[config.mk]
export PLATFORM = asap7
export DESIGN_NAME = dequeue_agent_v1
export DESIGN_NICKNAME = d
export VERILOG_FILES = /design/src/rtl/dequeue_agent_v1.sv
export SDC_FILE = /design/constraint.sdc
export NUM_CORES = 1
export LEC_CHECK = 0
export BUFFER_PORTS_ARGS = -buffer_cell BUFx4_ASAP7_75t_R
export CORE_AREA = 0.8 0.8 64.1 64.3
export CORNER = TC
export DETAILED_ROUTE_END_ITERATION = 16
export DIE_AREA = 0 0 64.9 65.1
export GPL_TIMING_DRIVEN = 1
export HOLD_SLACK_MARGIN = 5.0
export SKIP_CTS_REPAIR_TIMING = 1
export SYNTH_ARGS = -nofsm -noshare
export SYNTH_HDL_FRONTEND = slang
export SYNTH_SLANG_ARGS = --single-unit
[constraint.sdc]
# times in ps, capacitances in fF
create_clock -name axis_aclk -period 385 [get_ports axis_aclk]
set_clock_uncertainty 20 [all_clocks]
set_input_delay 19.25 -clock axis_aclk [delete_from_list [all_inputs] [get_ports axis_aclk]]
set_output_delay 19.25 -clock axis_aclk [all_outputs]
set_load 5 [all_outputs]
[src/rtl/dequeue_agent_v1.sv]
`timescale 1ns/1ps
`default_nettype none
// ============================================================================
// dequeue_agent_v1 : round-robin PIFO-head dequeue, streams the selected
//                    port's packet buffer onto a single AXI4-Stream master.
// Revision 1.0
// ============================================================================

module dequeue_agent_v1 #(
  parameter int C_M_AXIS_DATA_WIDTH  = 256,
  parameter int C_M_AXIS_TUSER_WIDTH = 128,
  parameter int NUM_PORTS            = 5,
  parameter int DST_POS              = 24,
  parameter int PIFO_WAIT_MAX        = 15
) (
  input  logic                                      axis_aclk,
  input  logic                                      axis_resetn,
  input  logic [NUM_PORTS-1:0]                      s_axis_pifo_empty,
  input  logic [NUM_PORTS-1:0]                      s_axis_pifo_out_valid,
  output logic [NUM_PORTS-1:0]                      m_axis_ctl_pifo_out_en,
  input  logic [NUM_PORTS-1:0]                      s_axis_buffer_empty,
  input  logic [NUM_PORTS*C_M_AXIS_DATA_WIDTH-1:0]  s_axis_buffer_tdata,
  input  logic [NUM_PORTS*C_M_AXIS_DATA_WIDTH/8-1:0] s_axis_buffer_tkeep,
  input  logic [NUM_PORTS-1:0]                      s_axis_buffer_tlast,
  output logic [NUM_PORTS-1:0]                      m_axis_ctl_buffer_rd_en,
  output logic [C_M_AXIS_DATA_WIDTH-1:0]            m_axis_tdata,
  output logic [C_M_AXIS_DATA_WIDTH/8-1:0]          m_axis_tkeep,
  output logic [C_M_AXIS_TUSER_WIDTH-1:0]           m_axis_tuser,
  output logic                                      m_axis_tvalid,
  input  logic                                      m_axis_tready,
  output logic                                      m_axis_tlast,
  output logic                                      m_axis_ctl_deq_timeout
);

  localparam int DW     = C_M_AXIS_DATA_WIDTH;
  localparam int KW     = C_M_AXIS_DATA_WIDTH / 8;
  localparam int SEL_W  = (NUM_PORTS > 1) ? $clog2(NUM_PORTS) : 1;
  localparam int WAIT_W = $clog2(PIFO_WAIT_MAX + 1);
  localparam logic [WAIT_W-1:0] C_WAIT_LAST = WAIT_W'(PIFO_WAIT_MAX - 1);

  typedef enum logic [1:0] {
    ST_IDLE = 2'd0,
    ST_DEQ  = 2'd1,
    ST_WAIT = 2'd2,
    ST_SEND = 2'd3
  } state_t;

  state_t                r_state;
  logic [SEL_W-1:0]      r_rr;
  logic [SEL_W-1:0]      r_sel;
  logic [WAIT_W-1:0]     r_wait_cnt;
  logic [NUM_PORTS-1:0]  r_pifo_out_en;
  logic                  r_deq_timeout;

  logic [NUM_PORTS-1:0]  w_eligible;
  logic                  w_found;
  logic [SEL_W-1:0]      w_pick;
  logic [SEL_W-1:0]      w_cand;
  logic                  w_handshake;

  function automatic logic [SEL_W-1:0] next_port(input logic [SEL_W-1:0] p);
    return (p == SEL_W'(NUM_PORTS - 1)) ? '0 : p + SEL_W'(1);
  endfunction

  function automatic logic [NUM_PORTS-1:0] one_hot(input logic [SEL_W-1:0] p);
    return NUM_PORTS'(1) << p;
  endfunction

  assign w_eligible = ~s_axis_pifo_empty & ~s_axis_buffer_empty;

  // Scan all ports starting at the rr pointer; first eligible hit wins.
  always_comb begin
    w_found = 1'b0;
    w_pick  = r_rr;
    w_cand  = r_rr;
    for (int k = 0; k < NUM_PORTS; k++) begin
      if (!w_found && w_eligible[w_cand]) begin
        w_found = 1'b1;
        w_pick  = w_cand;
      end
      w_cand = next_port(w_cand);
    end
  end

  always_comb begin
    m_axis_tvalid = 1'b0;
    m_axis_tdata  = '0;
    m_axis_tkeep  = '0;
    m_axis_tlast  = 1'b0;
    m_axis_tuser  = '0;
    if (r_state == ST_SEND) begin
      m_axis_tvalid = !s_axis_buffer_empty[r_sel];
      for (int i = 0; i < NUM_PORTS; i++) begin
        if (r_sel == SEL_W'(i)) begin
          m_axis_tdata              = s_axis_buffer_tdata[i*DW +: DW];
          m_axis_tkeep              = s_axis_buffer_tkeep[i*KW +: KW];
          m_axis_tlast              = s_axis_buffer_tlast[i];
          m_axis_tuser[DST_POS+2*i] = 1'b1;
        end
      end
    end
  end

  assign w_handshake             = m_axis_tvalid && m_axis_tready;
  assign m_axis_ctl_buffer_rd_en = w_handshake ? one_hot(r_sel) : '0;
  assign m_axis_ctl_pifo_out_en  = r_pifo_out_en;
  assign m_axis_ctl_deq_timeout  = r_deq_timeout;

  always_ff @(posedge axis_aclk or negedge axis_resetn) begin
    if (!axis_resetn) begin
      r_state       <= ST_IDLE;
      r_rr          <= '0;
      r_sel         <= '0;
      r_wait_cnt    <= '0;
      r_pifo_out_en <= '0;
      r_deq_timeout <= 1'b0;
    end else begin
      r_pifo_out_en <= '0;
      r_deq_timeout <= 1'b0;
      case (r_state)
        ST_IDLE: begin
          if (w_found) begin
            r_sel         <= w_pick;
            r_pifo_out_en <= one_hot(w_pick);
            r_state       <= ST_DEQ;
          end
        end
        ST_DEQ: begin
          r_wait_cnt <= '0;
          r_state    <= ST_WAIT;
        end
        ST_WAIT: begin
          if (s_axis_pifo_out_valid[r_sel]) begin
            r_state <= ST_SEND;
          end else begin
            r_wait_cnt <= r_wait_cnt + WAIT_W'(1);
            // Give up on a silent PIFO and move past it so other ports get served.
            if (r_wait_cnt == C_WAIT_LAST) begin
              r_deq_timeout <= 1'b1;
              r_rr          <= next_port(r_sel);
              r_state       <= ST_IDLE;
            end
          end
        end
        ST_SEND: begin
          if (w_handshake && m_axis_tlast) begin
            r_rr    <= next_port(r_sel);
            r_state <= ST_IDLE;
          end
        end
        default: r_state <= ST_IDLE;
      endcase
    end
  end

endmodule

`default_nettype wire

After elaboration in Yosys (flattened, before gate mapping). Cells that the tools add are included.

Memories: 0. RAM bits: 0. Flip-flop bits (word level): 18. Bits of input ports: 1463. Output and inout port bits: 429. Bits in latches: 0. Memory bits (read-only): 0. Logic and storage cells: 133.

Eq/ne operators: 17. Muxes and demuxes: 74. Magnitude comparators: 6. Add/subtract/negate cells: 6. Multipliers: 0. Bitwise logic cells: 3. Div/mod/pow operators: 0. Shifts and indexed selects: 2. Reductions and logical operators: 19.

Operators with widths (number): two-way mux 256 bit (6); two-way mux 32 bit (6); two-way mux 3 bit (12); two-way mux 1 bit (32); less-than comparator 3 x 4 -> 1 bit, second input constant (6); binary-select mux 1 bit (select 3 bit) (7); adder 3 x 1 -> 3 bit, second input constant (5); equality test 3 bit, second input constant (5); two-way mux 5 bit (3); NOT 5 bit (2); << shifter 1 x 3 -> 5 bit, first input constant (2); two-way mux 2 bit (4); case mux 2 bit (4 select lines) (1); case mux 4 bit (2 select lines) (1); equality test 3 x 2 -> 1 bit, second input constant (2); logical AND 1 bit (6); inequality test 2 bit, second input constant (3); case mux 3 bit (2 select lines) (1); bitwise AND 5 bit (1); zero test 1 bit (5); adder 4 x 1 -> 4 bit, second input constant (1); equality test 2 bit, second input constant (2); equality test 4 bit, second input constant (1); two-way mux 4 bit (1); other kinds (10) (12).

Logic depth before layout (Yosys ltp). Gate-level depths: netlist (run 1).

Word-level depth: 20. Depth in mapped cells: 10. Depth with buffers taken out: 8.

Worst setup path before layout (run 1). No wires, ideal clock.

Path kind: register to register. Start point: register r_rr[1]. End point: register r_pifo_out_en[1] (netlist: m_axis_ctl_pifo_out_en[1]). Setup time: 20.7 ps. Data required time: 344.3 ps. Arrival: 357.2 ps. Buffers on the path: 2. Cell stages (with the launch flop): 10. Period minus slack after synthesis: 397.9 ps. Setup slack: -12.9 ps. Cells stage by stage: DFFASRHQNx1 > BUFx6f > BUFx4f > AOI211x1 > OA31x2 > AND4x2 > AND3x4 > AO221x1 > OR3x2 > AND3x1.

Word-level cells in the longest chain between the ends: 18. Elaborated cells between the ends (all ways): 42. Those cells by class: 4 x add/sub; 4 x eq/ne; 1 x shift; 25 x mux; 8 x reduce/logical.

Ends and longest elaborated chain: start: declaration (line 49) `logic [SEL_W-1:0] r_rr;`; start signal: assignment (line 140) `r_rr <= next_port(r_sel);`; start signal: assignment (line 147) `r_rr <= next_port(r_sel);`; parallel branches: the longest is 16 deep, another holds adder 3 x 1 -> 3 bit; two-way mux 5 bit * (line 122) `if (w_found) begin`; two-way mux 5 bit * (line 120) `case (r_state)`; end signal: assignment (line 124) `r_pifo_out_en <= one_hot(w_pick);`; end: declaration (line 52) `logic [NUM_PORTS-1:0] r_pifo_out_en;`.

Every way passes the cells marked *. The select of a mux whose other input is x is not followed. A chain may end at the register's enable or synchronous reset.

Final worst setup path (run 1).
Start point: register r_sel[1]. End point: output port m_axis_tdata[79].

Word-level cells in the longest chain between the ends: 7. Elaborated cells between the ends (all ways): 11. Those cells by class: 4 x eq/ne; 6 x mux; 1 x reduce/logical.

Ends and longest elaborated chain: start: declaration (line 50) `logic [SEL_W-1:0] r_sel;`; start signal: assignment (line 123) `r_sel <= w_pick;`; zero test 3 bit (line 94) `if (r_sel == SEL_W'(i)) begin`; two-way mux 256 bit (4 in series) (line 94); two-way mux 256 bit * (line 94); two-way mux 256 bit * (line 91) `if (r_state == ST_SEND) begin`; end: declaration (line 26) `output logic [C_M_AXIS_DATA_WIDTH-1:0] m_axis_tdata,`.

Mark *: on every way between the ends. The rest lies on a longest branch, timed or not.

==> metrics.yaml, run 1 <==
status:
  status: "complete, but fails checks"
  violations: "negative setup slack"
grt:
  grt_usage_pct: 10.1
  grt_max_degree: 51
  grt_pass1_vias: 30600
  grt_pass1_wl_um: 43200
  overflow: 0
clock_network:
  clock_latency_ps: 37
  cts_inserted_buffers: 3
  cts_max_level: 1
  clkTransAtPathRegs_ps: 10
  cts_root_buf: "BUFx16f"
  cts.sinks: 18
  cts_tree: "done"
  clk_path_buf_depth: 2
final_layout:
  antenna_cells: 0
  utilization_pct: 10.8
  fill_cells: 15400
  layout-drive-gt1-share_pct: 78.6
  layout.nets: 5299
  areaGrowthSynthToFinish_pct: 93.9
hold_path:
  hold_path_class: "in2async"
drt:
  drc: 0
  final_antenna_net_count: 0
  routed-via-count: 36100
  wirelength_um: 37700
  first_pass_iters: 4
  viasPerCell: 7.96
  wl_per_cell_um: 8.31
  drtIter0Drc: 858
critical_path:
  worstReg2RegStart: "r_rr[0]$_DFFE_PN0P_"
  cp_common_cell: "BUFx6f"
  crit_type: "reg2out"
  r2r_end: "m_axis_ctl_pifo_out_en[2]$_DFF_PN0_"
  cp-end-kind: "primary output"
  crit_path_start_kind: "flip-flop"
  cp.arrival_ps: 443
  path_cells: "BUFx6f -> BUFx6f -> BUFx12f -> BUFx6f -> BUFx6f -> AND2x2 -> AO21x1 -> AO22x1 -> AO222x2 -> AND2x2 -> BUFx4"
  required_ps: 346
  slowest_delay_ps: 63
  regToRegSetupSlack_ps: -24
  worst_path_max_delay_cell: "DFFASRHQNx1"
  worstRegToRegCells: 9
  cp_max_fo: 25
timing:
  finalCritPeriodShare_pct: 125
  fmax_mhz: 2070
  maxSlewViolCount: 0
  hold_viol_final: 0
  maxSlewHeadroom_pct: 59.6
  finalSetupTns_ps: -18820
  tightestPinTransition_ps: 129
  grt_setup_unrepaired: "yes"
  worst_hold_slack_ps: 12.6
  fin_ws_ps: -97.1
  setup_viol: 311
  min_period_ps: 482
synth:
  synth-seq-cells: 18
  syn-cell-area_sq_um: 223
  synthArstFlopShare_pct: 100
  ys.flop_type: "DFFASRHQNx1"
  ys_types: 49
  yosysSeqAreaShare_pct: 3.06
  yosys_warnings: 1
  syn_inst: 2070
  syn_avg_cell_area_sq_um: 0.108
floorplanning:
  die_area_sq_um: 4220
  die_h_um: 65.1
  core_area_sq_um: 4020
  num_rows: 235
  initial_utilization_pct: 5.56
  die_w_um: 64.9
  io_pins: 1892
placed_design:
  dpl.hpwl_um: 35300
  gp_congestion: 0.690
  dp_worst_setup_slack_ps: -75.7
  numPortBuffers: 1768
power:
  power.density_nw_per_um2: 18200
  power_mw: 7.87
  p_leak_nw: 440
  vdd_drop_max_mv: 4.36
job:
  drv_cap: 0
## metrics by stage
| step | instances | instance area (sq um) |
|---|---|---|
| floorplan | 2209 | 229 |
| global placement | 4512 | 425 |
| detailed placement | 4512 | 425 |
| CTS | 4515 | 426 |
| global route | 4541 | 433 |
| finish | 4541 | 433 |
## critical path: cells and delay by family (launching register included)
kind / cells / cell delay [ps]
buffers and inverters: 6 / 146
AO/OA/AOI/OAI: 3 / 110
AND/OR/NAND/NOR: 2 / 57
flip-flops: 1 / 63
## cell usage after synthesis, types with 2 or more instances
cell type / instances / area, sq um
AND3x4: 2 / 0.408
AO22x1: 289 / 37.9
BUFx6f: 2 / 0.292
INVx2: 2 / 0.117
INVx1: 18 / 0.787
AO221x1: 2 / 0.292
NOR2x1: 9 / 0.787
BUFx2: 387 / 28.2
BUFx12f: 2 / 0.525
OR3x1: 9 / 0.787
NOR2x2: 2 / 0.292
OR4x1: 7 / 0.714
AO31x2: 2 / 0.467
OAI21x1: 6 / 0.700
AO21x1: 303 / 26.5
AND4x1: 10 / 1.02
AOI22x1: 2 / 0.292
OR3x2: 2 / 0.204
OA31x2: 2 / 0.437
AOI21x1: 2 / 0.233
AO32x1: 9 / 1.05
AND3x1: 16 / 1.40
OA211x2: 10 / 1.17
XNOR2x2: 3 / 0.481
AND2x2: 601 / 52.6
AOI211x1: 3 / 0.525
XOR2x2: 2 / 0.321
OA21x2: 12 / 1.22
AO222x2: 288 / 50.4
OR5x1: 2 / 0.233
DFFASRHQNx1: 18 / 6.82
AO211x2: 6 / 1.40
NAND2x1: 13 / 1.14
NOR3x1: 5 / 0.802
OR2x2: 8 / 0.700
## flip-flops by register name, summed over array words and instances, names as in the netlist
signal                  count
m_axis_ctl_deq_timeout      1
r_rr                        3
r_sel                       3
m_axis_ctl_pifo_out_en      5
r_state                     2
r_wait_cnt                  4
## logic make-up after synthesis
family / Yosys count / synth area share, %
AO/OA/AOI/OAI: 942 / 55.4
XOR/XNOR: 5 / 0.359
buffers and inverters: 412 / 13.5
flip-flops: 18 / 3.06
other: 2 / 0.0392
AND/OR/NAND/NOR: 691 / 27.7
## cell usage in the layout, fill, tap and decap left out, types with 9 or more instances in the layout
| master | Yosys | layout |
|---|---|---|
| AO22x1 | 289 | 245 |
| AND2x4 | 0 | 13 |
| NOR2x1 | 9 | 9 |
| OA21x2 | 12 | 12 |
| AO21x1 | 303 | 303 |
| AO222x2 | 288 | 288 |
| AO32x1 | 9 | 9 |
| INVx1 | 18 | 17 |
| AND3x1 | 16 | 15 |
| BUFx3 | 0 | 143 |
| BUFx4 | 0 | 1769 |
| AO22x2 | 1 | 45 |
| AND4x1 | 10 | 10 |
| BUFx12f | 2 | 16 |
| DFFASRHQNx1 | 18 | 18 |
| OA211x2 | 10 | 10 |
| TIELOx1 | 1 | 123 |
| BUFx6f | 2 | 79 |
| OR3x1 | 9 | 9 |
| TIEHIx1 | 1 | 18 |
| AND2x2 | 601 | 588 |
| NAND2x1 | 13 | 13 |
## routing by layer
metal  track usage [%]  wire, um  vias to the layer above
M1                   -         -                    11400
M7                   0         7                        -
M4                12.0      8720                     1365
M5                4.62      3030                       46
M2                18.8     12400                    19000
M6              0.0467        57                        6
M3                15.6     13500                     4253
## layout make-up
type / count / area, sq um / share of cell area [%]
timing repair buffer: 2014 / 210 / 48.4
multi-input combinational: 1638 / 188 / 43.4
tap: 707 / 20.6 / 4.76
sequential: 18 / 6.82 / 1.58
tie: 141 / 6.17 / 1.42
inverter: 20 / 0.977 / 0.226
clock buffer: 3 / 0.962 / 0.222
## how the worst max path moves through the flow
| stage | startpoint | to | cells past startpoint |
|---|---|---|---|
| 4_1_cts | r_sel[1]$_DFFE_PN0P_ | m_axis_tdata[158] | 9 |
| 5_1_grt | r_sel[1]$_DFFE_PN0P_ | m_axis_tdata[79] | 11 |
| 6_report | r_sel[1]$_DFFE_PN0P_ | m_axis_tdata[79] | 11 |
| 3_3_place_gp | r_sel[1]$_DFFE_PN0P_ | m_axis_tdata[158] | 9 |
| 3_5_place_dp | r_sel[1]$_DFFE_PN0P_ | m_axis_tdata[158] | 9 |
| 2_1_floorplan | r_rr[0]$_DFFE_PN0P_ | m_axis_ctl_pifo_out_en[1]$_DFF_PN0_ | 9 |
## report_power, final
part	total [mW]	switching [mW]	internal, mW	leakage (nW)
registers	0.0958	0.0150	0.0808	2.93
clock network	0.0755	0.0217	0.0539	1.53
logic	7.70	4.04	3.66	436
Note: power is estimated with default switching activity, not from simulation.
==> run 2: changes to the inputs <==
TNS_END_PERCENT = 10   (was default)
==> run 2 against run 1 <==
Against the previous run: the flow still finishes with violations (negative setup slack); clock-buffer cell count is 1 higher; die area unchanged; sequential power is 0.5% higher; final cell count increased by 0.44%; critical path depth is 4 lower; largest cell class unchanged; highest routed layer unchanged.
==> metrics.yaml, run 2 (same netlist as run 1, synthesis figures left out) <==
final_layout:
  final_cell_mix: "1689 x BUFx4, 531 x AND2x2, 292 x AO21x1"
  utilization_pct: 11.2
  mostFrequentLayoutCell: "BUFx4"
  largest_reg_flops: 5
  layout-drive-gt1-share_pct: 81.2
  layout.cells.non_filler: 4561
  antenna_cells: 0
  multiInputGateArea_sq_um: 192
  register_area_sq_um: 6.82
  layout.nets: 5318
  fill_cells: 15500
  areaGrowthSynthToFinish_pct: 101
grt:
  grt_usage_pct: 10.3
  m2_usage_pct: 17.9
  top_usage_layer: "M2"
  grt_max_degree: 68
  use_m3_pct: 15.6
  overflow: 0
  grt_pass1_vias: 30700
  grt_pass1_wl_um: 44000
  use_m4_pct: 13.7
floorplanning:
  io_pins: 1892
  num_rows: 235
  initial_utilization_pct: 5.56
  core_area_sq_um: 4020
  die_w_um: 64.9
  die_area_sq_um: 4220
  die_h_um: 65.1
timing:
  grt_setup_unrepaired: "yes"
  maxSlewHeadroom_pct: 48.9
  maxSlewViolCount: 0
  min_period_ps: 471
  fin_ws_ps: -85.9
  fmax_mhz: 2120
  setup_viol: 309
  hold_viol_final: 0
  finalSetupTns_ps: -16512
  tightestPinTransition_ps: 163
  finalCritPeriodShare_pct: 122
job:
  drv_cap: 0
clock_network:
  clk_path_buf_depth: 2
  cts.sinks: 18
  clkTransAtPathRegs_ps: 10
  cts_max_level: 1
  cts_root_buf: "BUFx16f"
  clock_latency_ps: 37
  cts_inserted_buffers: 3
  cts_tree: "done"
critical_path:
  cp-end-kind: "primary output"
  cp_max_fo: 67
  required_ps: 346
  cp.arrival_ps: 432
  crit_path_start_kind: "flip-flop"
  crit_type: "reg2out"
drt:
  viasPerCell: 7.75
  wirelength_um: 38900
  routed-via-count: 35400
  first_pass_iters: 4
  wl_per_cell_um: 8.53
  drtIter0Drc: 755
  drc: 0
  final_antenna_net_count: 0
power:
  p_leak_nw: 475
  p_sw_mw: 4.24
  power.internal_mw: 4.25
  pwr-share-comb_pct: 97.8
  p_clk_share_pct: 1.0
  vdd_drop_max_mv: 4.23
  power_frac_seq_pct: 1.1
  power.density_nw_per_um2: 18900
  sw_frac_of_total_pct: 49.9
  power_mw: 8.49
hold_path:
  hold_path_class: "in2async"
placed_design:
  dpl.hpwl_um: 36100
  gp_congestion: 0.684
  dp_cells: 4499
  numPortBuffers: 1768
status:
  violations: "negative setup slack"
  status: "complete, but fails checks"
==> run 2: critical path: stages (launching register included) <==
cell	delay [ps]
DFFASRHQNx1	59
BUFx3	27
BUFx6f	24
BUFx10	39
AO22x2	71
AO222x2	53
AND2x2	21
BUFx4	31
==> run 2: area by class of cell <==
class                           count  share of cell area (%)
Timing Repair Buffer             2033                    49.2
Multi-Input combinational cell   1638                    42.8
Tap cell                          707                    4.59
Sequential cell                    18                    1.52
Tie cell                          141                    1.37
Clock buffer                        4                   0.253
Inverter                           20                   0.234
==> run 2: power groups by stage <==
stage	logic, mW	registers [mW]	clock network [mW]
floorplan	4.64	0.103	0
global placement	7.54	0.0970	0
detailed placement	7.53	0.0967	0
CTS	7.54	0.0963	0.0862
global route	8.61	0.0977	0.0883
finish	8.31	0.0963	0.0867
==> run 2: metal layers <==
metal  share of wire, %  wire (um)
M7                0.010          4
M6                 0.40        154
M5                  8.9       3440
M4                   25       9760
M3                   35      13600
M2                   31      11900
==> run 2: worst paths after layout <==
path | start | to | slack [ps] | depth (start not counted)
max | r_sel[0]$_DFFE_PN0P_ | m_axis_tkeep[18] | -86 | 7
min | axis_resetn | r_wait_cnt[2]$_DFFE_PN0P_ | 13 | 3
max in group asynchronous | axis_resetn | m_axis_ctl_pifo_out_en[2]$_DFF_PN0_ | 312 | 3
min in group axis_aclk | m_axis_tready | r_state[1]$_DFFE_PN0P_ | 49 | 5
min reg2reg | r_rr[0]$_DFFE_PN0P_ | r_rr[0]$_DFFE_PN0P_ | 57 | 2
max reg2reg | r_sel[1]$_DFFE_PN0P_ | r_wait_cnt[3]$_DFFE_PN0P_ | -30 | 11
==> run 2: stage by stage <==
step	instance area, sq um	hold WS, ps	worst slack, ps
after floorplan	229	-21.9	-6.95
after global placement	425	10.8	-56.0
after detailed placement	425	9.28	-57.9
after CTS	426	-29.1	-98.5
after global routing	450	14.0	-93.5
final	450	13.0	-85.9
==> run 3: changes to the inputs <==
CORE_AREA = 0.8 0.8 64.2 64.4   (was 0.8 0.8 64.1 64.3)
DIE_AREA = 0 0 65 65.2   (was 0 0 64.9 65.1)
==> run 3 against run 2 <==
Against the previous run: the run still ends with negative setup slack unresolved; non-clock buffer count down 12; total power fell by 3.1%; cell area decreased by 1.1%; critical endpoint is now m_axis_tdata[249]; highest routed layer unchanged.
==> metrics.yaml, run 3 (same netlist as run 1, synthesis figures left out) <==
status:
  status: "complete, but fails checks"
  violations: "negative setup slack"
timing:
  setup_viol: 308
  fin_ws_ps: -83.3
  fmax_mhz: 2140
  maxSlewHeadroom_pct: 10.6
  maxSlewViolCount: 0
  hold_viol_final: 0
  tightestPinTransition_ps: 286
  grt_setup_unrepaired: "yes"
  finalCritPeriodShare_pct: 122
  worst_hold_slack_ps: 11.9
  min_period_ps: 468
drt:
  routed-via-count: 35700
  final_antenna_net_count: 0
  wl_per_cell_um: 8.67
  drc: 0
  viasPerCell: 7.85
  drtIter0Drc: 787
  first_pass_iters: 4
  wirelength_um: 39400
floorplanning:
  num_rows: 235
  core_area_sq_um: 4020
  die_h_um: 65.2
  initial_utilization_pct: 5.55
  die_area_sq_um: 4240
  die_w_um: 65
  io_pins: 1892
final_layout:
  antenna_cells: 0
  layout.nets: 5306
  largest_reg_flops: 5
  multiInputGateArea_sq_um: 191
  mostFrequentLayoutCell: "BUFx4"
  layout.cells.non_filler: 4549
  fill_cells: 15500
  finish.instance_area_sq_um: 445
  final_cell_mix: "1691 x BUFx4, 546 x AND2x2, 290 x AO21x1"
  register_area_sq_um: 6.82
  areaGrowthSynthToFinish_pct: 99.2
  layout-drive-gt1-share_pct: 79.7
critical_path:
  cp.arrival_ps: 429
  cp_max_fo: 21
  required_ps: 346
  crit_path_start_kind: "flip-flop"
  crit_type: "reg2out"
  cp-end-kind: "primary output"
job:
  drv_cap: 0
power:
  p_leak_nw: 465
  power.density_nw_per_um2: 18500
  power_mw: 8.23
  vdd_drop_max_mv: 4.43
clock_network:
  clkTransAtPathRegs_ps: 10
  cts_root_buf: "BUFx16f"
  clk_path_buf_depth: 2
  cts_inserted_buffers: 3
  cts_tree: "done"
  clock_latency_ps: 37
  cts.sinks: 18
  cts_max_level: 1
grt:
  grt_usage_pct: 10.5
  grt_pass1_vias: 30900
  overflow: 0
  grt_pass1_wl_um: 45100
  grt_max_degree: 90
hold_path:
  hold_path_class: "in2async"
placed_design:
  numPortBuffers: 1768
  gp_congestion: 0.676
  place_area_sq_um: 425
  dp_worst_setup_slack_ps: -57.6
  dpl.hpwl_um: 36800
  dp_cells: 4503
run 3: cell types whose count changed in the layout (fill, tap and decap cells not counted), moves of 3 or more:
cell,delta
AND2x4,-14
BUFx12f,-11
AO22x2,-61
BUFx4f,-5
BUFx3,+4
AO22x1,+61
BUFx10,-3
AND2x2,+15
run 3: final timing paths:
check | start | to | slack (ps) | cells after the start
max | r_sel[1]$_DFFE_PN0P_ | m_axis_tdata[249] | -83 | 11
min | axis_resetn | r_wait_cnt[2]$_DFFE_PN0P_ | 12 | 3
max reg2reg | r_sel[1]$_DFFE_PN0P_ | r_wait_cnt[3]$_DFFE_PN0P_ | -42 | 13
min reg2reg | r_rr[0]$_DFFE_PN0P_ | r_rr[0]$_DFFE_PN0P_ | 59 | 2
max in group asynchronous | axis_resetn | r_sel[2]$_DFFE_PN0P_ | 315 | 3
min in group axis_aclk | m_axis_tready | r_state[1]$_DFFE_PN0P_ | 45 | 5
run 3: metrics by stage:
stage          utilization (%)  TNS (ps)
6_report                  11.1    -17153
5_1_grt                   11.1    -21639
4_1_cts                   10.6    -19249
3_5_place_dp              10.6     -7628
3_3_place_gp              10.6     -7686
2_1_floorplan                -     -27.7
run 3: final cells by class:
| class | instances | area share [%] |
|---|---|---|
| tap | 707 | 4.64 |
| timing repair buffer | 2021 | 49.0 |
| inverter | 20 | 0.220 |
| clock buffer | 4 | 0.256 |
| multi-input combinational | 1638 | 43.0 |
| sequential | 18 | 1.53 |
| tie | 141 | 1.39 |
run 3: routing by layer:
layer	vias up	routed length [um]	GRT usage (%)
M7	-	5	0
M6	12	177	0.362
M5	66	3610	5.55
M4	1282	9940	14.2
M3	4172	12900	14.7
M2	18700	12800	19.0
M1	11400	-	-
run 3: critical path, cell delays in order (launching register included):
cell and delay (ps):
DFFASRHQNx1 62, BUFx6f 27, BUFx6f 19, INVx6 8, BUFx6f 19, BUFx12f 21
BUFx3 40, AO21x1 26, AO22x1 40, AO222x2 52, AND2x2 25, BUFx4 32
run 3: power breakdown:
group / total, mW / leakage, nW / switching [mW] / internal (mW)
registers: 0.0982 / 2.93 / 0.0174 / 0.0808
logic: 8.04 / 460 / 4.07 / 3.97
clock network: 0.0860 / 1.77 / 0.0235 / 0.0626
